<file path="src/rtl/hazard_pkg.sv">
// Shared types for the pipeline hazard controller: forwarding selects and
// the data-memory wait FSM states.
package hazard_pkg;

  typedef enum logic [1:0] {
    FWD_RF  = 2'b00,
    FWD_WB  = 2'b01,
    FWD_MEM = 2'b10
  } fwd_sel_t;

  typedef enum logic {
    RUN  = 1'b0,
    WAIT = 1'b1
  } mw_state_t;

endpackage

</file>
<file path="src/rtl/mem_wait_fsm.sv">
// Data-memory wait FSM: holds mem_stall for MEM_LAT-1 cycles per access in M,
// then releases for exactly one cycle so the access can leave M.
module mem_wait_fsm
  import hazard_pkg::*;
#(
  parameter int MEM_LAT = 3
) (
  input  logic clk,
  input  logic rst,
  input  logic memaccess_M,
  output logic mem_stall
);

  localparam int CNT_W = (MEM_LAT > 1) ? $clog2(MEM_LAT) : 1;
  localparam logic [CNT_W-1:0] CNT_LOAD = (MEM_LAT > 1) ? CNT_W'(MEM_LAT - 2) : '0;

  mw_state_t        state, state_next;
  logic [CNT_W-1:0] cnt, cnt_next;

  always_ff @(posedge clk) begin
    if (!rst) begin
      state <= RUN;
      cnt   <= '0;
    end else begin
      state <= state_next;
      cnt   <= cnt_next;
    end
  end

  // The release cycle (WAIT, cnt==0) always returns to RUN, so an access that
  // is still sitting in M during release cannot re-trigger the wait.
  always_comb begin
    state_next = state;
    cnt_next   = cnt;
    mem_stall  = 1'b0;
    case (state)
      RUN: begin
        if (memaccess_M && (MEM_LAT > 1)) begin
          mem_stall  = 1'b1;
          state_next = WAIT;
          cnt_next   = CNT_LOAD;
        end
      end
      WAIT: begin
        if (cnt != '0) begin
          mem_stall = 1'b1;
          cnt_next  = cnt - CNT_W'(1);
        end else begin
          state_next = RUN;
        end
      end
      default: state_next = RUN;
    endcase
  end

endmodule

</file>
<file path="src/rtl/hazard_unit.sv">
// Pipeline hazard controller: operand forwarding for E, load-use bubbles,
// taken-branch squashing, memory-wait freeze and a saturating stall counter.
module hazard_unit
  import hazard_pkg::*;
#(
  parameter int N        = 32,
  parameter int REG_W    = 4,
  parameter int MEM_LAT  = 3,
  parameter int ZERO_REG = 0
) (
  input  logic             clk,
  input  logic             rst,
  input  logic [REG_W-1:0] rs1_D,
  input  logic [REG_W-1:0] rs2_D,
  input  logic [REG_W-1:0] rs1_E,
  input  logic [REG_W-1:0] rs2_E,
  input  logic [REG_W-1:0] rd_E,
  input  logic [REG_W-1:0] rd_M,
  input  logic [REG_W-1:0] rd_W,
  input  logic             regwrite_E,
  input  logic             regwrite_M,
  input  logic             regwrite_W,
  input  logic             memread_E,
  input  logic             memaccess_M,
  input  logic             branch_taken_E,
  output logic [1:0]       fwd_a_E,
  output logic [1:0]       fwd_b_E,
  output logic             stall_F,
  output logic             stall_D,
  output logic             stall_E,
  output logic             stall_M,
  output logic             flush_F,
  output logic             flush_E,
  output logic             flush_W,
  output logic [N-1:0]     perf_stall
);

  logic     mem_stall;
  logic     load_use;
  fwd_sel_t fwd_a, fwd_b;

  mem_wait_fsm #(.MEM_LAT(MEM_LAT)) u_mem_wait (
    .clk         (clk),
    .rst         (rst),
    .memaccess_M (memaccess_M),
    .mem_stall   (mem_stall)
  );

  // Register match that ignores the hardwired zero register when enabled.
  function automatic logic reg_match(input logic [REG_W-1:0] a, input logic [REG_W-1:0] b);
    return (a == b) && !((ZERO_REG != 0) && (a == '0));
  endfunction

  // M is checked last so it wins over W when both hold the register.
  always_comb begin
    fwd_a = FWD_RF;
    fwd_b = FWD_RF;
    if (regwrite_W && reg_match(rd_W, rs1_E)) fwd_a = FWD_WB;
    if (regwrite_M && reg_match(rd_M, rs1_E)) fwd_a = FWD_MEM;
    if (regwrite_W && reg_match(rd_W, rs2_E)) fwd_b = FWD_WB;
    if (regwrite_M && reg_match(rd_M, rs2_E)) fwd_b = FWD_MEM;
  end

  assign load_use = memread_E && regwrite_E &&
                    (reg_match(rd_E, rs1_D) || reg_match(rd_E, rs2_D));

  // Priority: reset, then memory freeze, then taken branch, then load-use.
  always_comb begin
    fwd_a_E = fwd_a;
    fwd_b_E = fwd_b;
    stall_F = 1'b0;
    stall_D = 1'b0;
    stall_E = 1'b0;
    stall_M = 1'b0;
    flush_F = 1'b0;
    flush_E = 1'b0;
    flush_W = 1'b0;
    if (!rst) begin
      fwd_a_E = FWD_RF;
      fwd_b_E = FWD_RF;
      flush_F = 1'b1;
      flush_E = 1'b1;
      flush_W = 1'b1;
    end else if (mem_stall) begin
      stall_F = 1'b1;
      stall_D = 1'b1;
      stall_E = 1'b1;
      stall_M = 1'b1;
      flush_W = 1'b1;
    end else if (branch_taken_E) begin
      flush_F = 1'b1;
      flush_E = 1'b1;
    end else if (load_use) begin
      stall_F = 1'b1;
      stall_D = 1'b1;
      flush_E = 1'b1;
    end
  end

  always_ff @(posedge clk) begin
    if (!rst) begin
      perf_stall <= '0;
    end else if (stall_D && (perf_stall != {N{1'b1}})) begin
      perf_stall <= perf_stall + N'(1);
    end
  end

endmodule

</file>
<file path="config.mk">
export PLATFORM = asap7
export DESIGN_NAME = hazard_unit
export DESIGN_NICKNAME = d
export VERILOG_FILES = /design/src/rtl/hazard_pkg.sv /design/src/rtl/mem_wait_fsm.sv /design/src/rtl/hazard_unit.sv
export SDC_FILE = /design/constraint.sdc
export NUM_CORES = 1
export LEC_CHECK = 0
export BUFFER_PORTS_ARGS = -buffer_cell BUFx2_ASAP7_75t_R
export CORE_MARGIN = 1
export CORE_UTILIZATION = 30
export CORNER = TC
export DETAILED_ROUTE_END_ITERATION = 6
export RECOVER_POWER = 100
export SLEW_MARGIN = 10
export SYNTH_ARGS = -nofsm -noshare
export SYNTH_HDL_FRONTEND = slang
export SYNTH_HIERARCHICAL = 1
export SYNTH_MINIMUM_KEEP_SIZE = 0
export SYNTH_SLANG_ARGS = --single-unit
</file>
<file path="constraint.sdc">
# times in ps, capacitances in fF
create_clock -name clk -period 430 [get_ports clk]
set_input_delay 43 -clock clk [delete_from_list [all_inputs] [get_ports clk]]
set_output_delay 43 -clock clk [all_outputs]
set_load 5 [all_outputs]
</file>
==> qor.yml, run 1 <==
routing:
  route.m4.wl_um: 114
  wl_m3_um: 316
  via_per_inst: 6.28
  drc: 0
  drtPass1Iterations: 2
  wl_m2_um: 273
  wl_per_cell_um: 1.76
  drtIter0Drc: 55
  ant_nets: 0
  vias: 2608
  routed_wl_um: 730
floorplanning:
  num_rows: 38
  die_area_um2: 154
  fp.dieW_um: 12.4
  ios: 79
  fp.dieH_um: 12.4
  start_util_pct: 30.6
  coreArea_um2: 106
timing:
  worstMarginPinSlew_ps: 95.4
  fmaxAchievable_mhz: 2530
  period_share_pct: 91.8
  fin_ws_ps: 35.1
  min_period_ps: 395
  slew_violations: 0
  finalSetupViolations: 0
  setup_tns_ps: 0
  rsz0062_at_grt: "no"
  relSlewSlack_pct: 70.2
  worst_clock_skew_ps: 4.88
  hold_violations: 0
synth:
  ys_seq_area_share_pct: 31.3
  syn_area_um2: 32.6
  ys_async_sr_fraction_pct: 0
  yosys_warnings: 33
  synth_nets: 297
  synth_area_per_cell_um2: 0.125
  netlist-cell-type-count: 32
  syn_inst: 261
  ys.flop_type: "DFFHQNx1"
  synth_seq_cells: 35
layout:
  nNetsFinal: 374
  n_antenna_cell: 0
  final_common_cell: "BUFx2"
  drive_gt1_share_pct: 44.2
  area_growth_pct: 24.3
  final_cell_mix: "BUFx2, INVx1, DFFHQNx1, OR4x1, AO21x1"
flow_run:
  drv_cap: 0
setup_path:
  cp.required_ps: 387
  end_kind: "primary output"
  arrival_ps: 352
  crit_type: "reg -> out"
  r2r_setup_slack_ps: 43
  crit_fanout: 7
  start_kind: "flip-flop"
clocking:
  clock-sinks: 35
  cts_buffer_depth: 2
  root_buffer: "BUFx2"
  postCtsResizedCells: 0
  cts_buffers: 5
  insertion_delay_ps: 52
  cts_hold_buffers: 0
  cts_setup_buffers: 0
  cts_tree: "done"
  cts.clk_slew.worst_paths_ps: 33
  cts_max_level: 2
global_route:
  grt.overflow.total: 0
  grt_pass1_vias: 2576
  grt_pass1_wl_mm: 1.17
  grt_use_total_pct: 5.86
  grt_max_degree: 35
worst_hold_path:
  hold_path.class: "in -> reg"
power_and_ir_drop:
  powerDensity_nw_per_um2: 4920
  vdd_ir_drop_max_mv: 1.77
  leakagePower_uw: 0.0355
placement:
  post-dp-hpwl_um: 576
  pre_cts_ws_ps: 53.4
  io_buffers: 78
  gp_congestion: 0.573
status:
  outcome: "finished, final reports clean"
-- metrics by stage --
step	util [%]	hold WS, ps	power (uW)	instance area (um2)	instances
after global placement	37.5	62.2	145	39.8	407
after detailed placement	37.5	63.1	146	39.8	407
final	38.0	26.5	199	40.5	415
after global routing	38.0	22.9	205	40.5	415
after floorplan	-	46.1	134	32.6	261
after CTS	38.1	25.1	200	40.6	415
-- cell usage after synthesis (2+ instances only) --
library cell / n / area [um2]
OR2x2: 4 / 0.350
OR4x1: 19 / 1.94
AND5x1: 4 / 0.467
INVx2: 3 / 0.175
OA211x2: 12 / 1.40
OAI21x1: 6 / 0.700
OR3x1: 11 / 0.962
XNOR2x2: 9 / 1.44
INVx1: 41 / 1.79
AND3x1: 14 / 1.22
NAND2x1: 7 / 0.612
NOR2x1: 12 / 1.05
AND4x1: 4 / 0.408
OA21x2: 6 / 0.612
NOR3x1: 2 / 0.321
AOI21x1: 3 / 0.350
XOR2x2: 16 / 2.57
BUFx2: 10 / 0.729
OR4x2: 2 / 0.233
AO21x1: 17 / 1.49
AND2x2: 5 / 0.437
OR5x1: 5 / 0.583
AOI211x1: 6 / 1.05
DFFHQNx1: 35 / 10.2
-- flip-flops by register name (all words and copies together), names as in the netlist --
signal,count
perf_stall,32
u_mem_wait/cnt,2
u_mem_wait/state,1
-- critical path, cell delays in order, from the launching register on --
cell	delay, ps
DFFHQNx1	65
INVx1	22
AND3x4	37
NOR2x2	13
INVx1	13
AO21x1	29
AOI211x1	24
NOR2x1	21
INVx1	33
BUFx2	39
-- worst paths after layout --
kind	end	startpoint	cells past startpoint
min	u_mem_wait/cnt[0]	memaccess_M	4
min reg2reg	perf_stall[27]	perf_stall[27]	1
max reg2reg	perf_stall[30]	perf_stall[0]	6
max	stall_D	u_mem_wait/state	9
-- logic make-up (layout without fill, tap and decap cells) --
family / count (synthesis) / count (layout) / synth area share (%)
AOI/OAI and AO/OA: 52 / 52 / 18.5
DFF: 35 / 35 / 31.3
xor gates and xnor gates: 25 / 25 / 12.3
and+or+nand+nor: 93 / 93 / 28.8
buffers and inverters: 56 / 134 / 9.00
-- cell type report --
type / instances / area, um2
fillers: 549 / 65.9
well taps: 76 / 2.22
clock buffers: 8 / 0.714
multi-input cells: 170 / 19.3
repair buffers: 82 / 6.02
flip-flops and latches: 35 / 10.2
inverters: 44 / 1.95
-- power by group --
| part | internal (uW) | total (uW) | leakage, uW | switching, uW |
|---|---|---|---|---|
| clock | 26.1 | 58.3 | 0.000784 | 32.3 |
| combinational | 20.3 | 42.4 | 0.0271 | 22.0 |
| sequential | 96.9 | 98.2 | 0.00768 | 1.32 |
| total | 143 | 199 | 0.0355 | 55.6 |
-- per-layer routing --
metal | vias to the layer above | share of wire (%) | track usage (%)
M1 | 1058 | - | -
M2 | 1355 | 37 | 12.0
M3 | 156 | 43 | 10.5
M4 | 39 | 16 | 4.76
M5 | 0 | 3.4 | 1.82
M6 | 0 | 0 | 0
M7 | - | 0 | 0
Power figures use the tool's default switching activity.
==> run 2: changes to the inputs <==
--- a/config.mk
+++ b/config.mk
@@ -5,6 +5,7 @@
 export SDC_FILE = /design/constraint.sdc
 export NUM_CORES = 1
 export LEC_CHECK = 0
+export ABC_AREA = 0
 export BUFFER_PORTS_ARGS = -buffer_cell BUFx2_ASAP7_75t_R
 export CORE_MARGIN = 1
 export CORE_UTILIZATION = 30
==> constraint.sdc (replaced) <==
# times in ps, capacitances in fF
create_clock -name clk -period 420 [get_ports clk]
set_input_delay 42 -clock clk [delete_from_list [all_inputs] [get_ports clk]]
set_output_delay 42 -clock clk [all_outputs]
set_load 5 [all_outputs]
==> qor.yml, run 2 (synthesized netlist as in run 1, its figures left out) <==
status:
  outcome: "finished, final reports clean"
timing:
  setup_tns_ps: 0  # unchanged
  hold_violations: 0  # unchanged
  fin_ws_ps: 27.6  # -7.50 ps
  slew_violations: 0  # unchanged
  period_share_pct: 93.4
  rsz0062_at_grt: "no"
  worstMarginPinSlew_ps: 119  # +23.7 ps
  worst_clock_skew_ps: 6.27  # +1.38 ps
  finalSetupViolations: 0  # unchanged
  relSlewSlack_pct: 62.8  # -7.4 points
  min_period_ps: 392
  fmaxAchievable_mhz: 2550
clocking:
  cts.clk_slew.worst_paths_ps: 36  # +3 ps
  clock-sinks: 35  # unchanged
  root_buffer: "BUFx2"
  cts_hold_buffers: 0  # unchanged
  cts_tree: "done"
  cts_buffer_depth: 2  # unchanged
  cts_buffers: 5  # unchanged
  insertion_delay_ps: 55  # +3 ps
  cts_max_level: 2  # unchanged
routing:
  vias: 2542  # -2.5%
  drtIter0Drc: 41  # -25%
  drtPass1Iterations: 4  # +2
  drc: 0  # unchanged
  wl_per_cell_um: 1.75  # -0.51%
  via_per_inst: 6.11  # -2.8%
  routed_wl_um: 728  # -0.27%
  ant_nets: 0  # unchanged
layout:
  largest_reg_flops: 32  # unchanged
  final_area_um2: 40.6  # +0.40%
  drive_gt1_share_pct: 45.3  # +1.0 points
  largest-register: "perf_stall"
  top_regs: "perf_stall: 32 flops, u_mem_wait/cnt: 2 flops, u_mem_wait/state: 1 flops"
  stdcell_count: 416  # +0.24%
  area_growth_pct: 24.8
  final_common_cell: "BUFx2"
  n_antenna_cell: 0  # unchanged
  nNetsFinal: 375  # +0.27%
  final_cell_mix: "BUFx2, INVx1, DFFHQNx1, OR4x1, AO21x1"
placement:
  pre_cts_ws_ps: 51.0  # -2.33 ps
  io_buffers: 78  # unchanged
  gp_congestion: 0.551  # -3.8%
  place_inst: 408  # +0.25%
  post-dp-hpwl_um: 583  # +1.2%
  placed_area_um2: 40.0  # +0.37%
setup_path:
  cp.required_ps: 378  # -9 ps
  start_kind: "flip-flop"
  end_kind: "primary output"
  crit_type: "reg -> out"
  crit_fanout: 9  # +2
  arrival_ps: 350  # -2 ps
power_and_ir_drop:
  leakagePower_uw: 0.0358  # +0.79%
  powerDensity_nw_per_um2: 5060  # +2.8%
  vdd_ir_drop_max_mv: 1.42  # -19%
global_route:
  grt_pass1_vias: 2552  # -0.93%
  grt.overflow.total: 0  # unchanged
  grt_use_total_pct: 5.86  # about the same
  grt_pass1_wl_mm: 1.18  # +0.43%
  grt_max_degree: 35  # unchanged
floorplanning:
  fp.dieH_um: 12.4  # unchanged
  num_rows: 38  # unchanged
  ios: 79  # unchanged
  fp.dieW_um: 12.4  # unchanged
  start_util_pct: 30.6  # unchanged
  coreArea_um2: 106  # unchanged
  die_area_um2: 154  # unchanged
flow_run:
  drv_cap: 0  # unchanged
worst_hold_path:
  hold_path.class: "in -> reg"
run 2: cell types whose count changed in the layout (fill, tap and decap cells not counted), sizes merged:
cell	before	now
INV	44	46
BUF	90	89
run 2: what timing repair did:
action	CTS	global route
endpoints found under the setup margin	2	2
setup buffers	0	0
hold endpoints to repair	0	0
pin swaps	0	0
resized for setup	1	1
run 2: final timing paths:
| kind | depth (start not counted) | slack, ps | start | to |
|---|---|---|---|---|
| hold / removal | 4 | 23 | memaccess_M | u_mem_wait/cnt[0] |
| hold reg to reg | 1 | 62 | perf_stall[24] | perf_stall[24] |
| setup / recovery | 9 | 28 | u_mem_wait/state | stall_D |
| setup reg to reg | 11 | 44 | u_mem_wait/state | perf_stall[11] |
run 2: critical path, stage by stage (launching register included):
cell and delay, ps:
DFFHQNx1 69, INVx2 16, AND3x4 34, NOR2x2 13, INVx1 13, AO21x1 30
AOI211x1 30, NOR2x2 30, INVx2 25, BUFx2 33
run 2: area by class of cell:
| cell class | instances | area [um2] |
|---|---|---|
| Timing Repair Buffer | 83 | 6.07 |
| Clock inverter | 2 | 0.175 |
| Fill cell | 555 | 65.8 |
| Multi-Input combinational cell | 170 | 19.4 |
| Tap cell | 76 | 2.22 |
| Clock buffer | 6 | 0.569 |
| Sequential cell | 35 | 10.2 |
| Inverter | 44 | 1.98 |
run 2: through the flow:
| step | hold slack (ps) | power (uW) | util (%) |
|---|---|---|---|
| 6_report | 23.3 | 205 | 38.2 |
| 5_1_grt | 21.4 | 211 | 38.2 |
| 4_1_cts | 21.9 | 207 | 38.3 |
| 3_5_place_dp | 62.0 | 149 | 37.6 |
| 3_3_place_gp | 62.5 | 149 | 37.6 |
| 2_1_floorplan | 45.1 | 137 | - |
run 2: report_power, final:
group / internal (uW) / switching (uW) / leakage [uW]
registers: 99.1 / 1.38 / 0.00768
logic: 20.7 / 22.7 / 0.0273
clock network: 24.6 / 36.9 / 0.000853
run 2: layer usage:
metal	vias to the layer above	global-route usage (%)	wire length (um)
M6	0	0	0
M2	1294	12.3	281
M3	157	10.4	308
M1	1060	-	-
M5	0	1.58	21
M7	-	0	0
M4	31	4.84	116
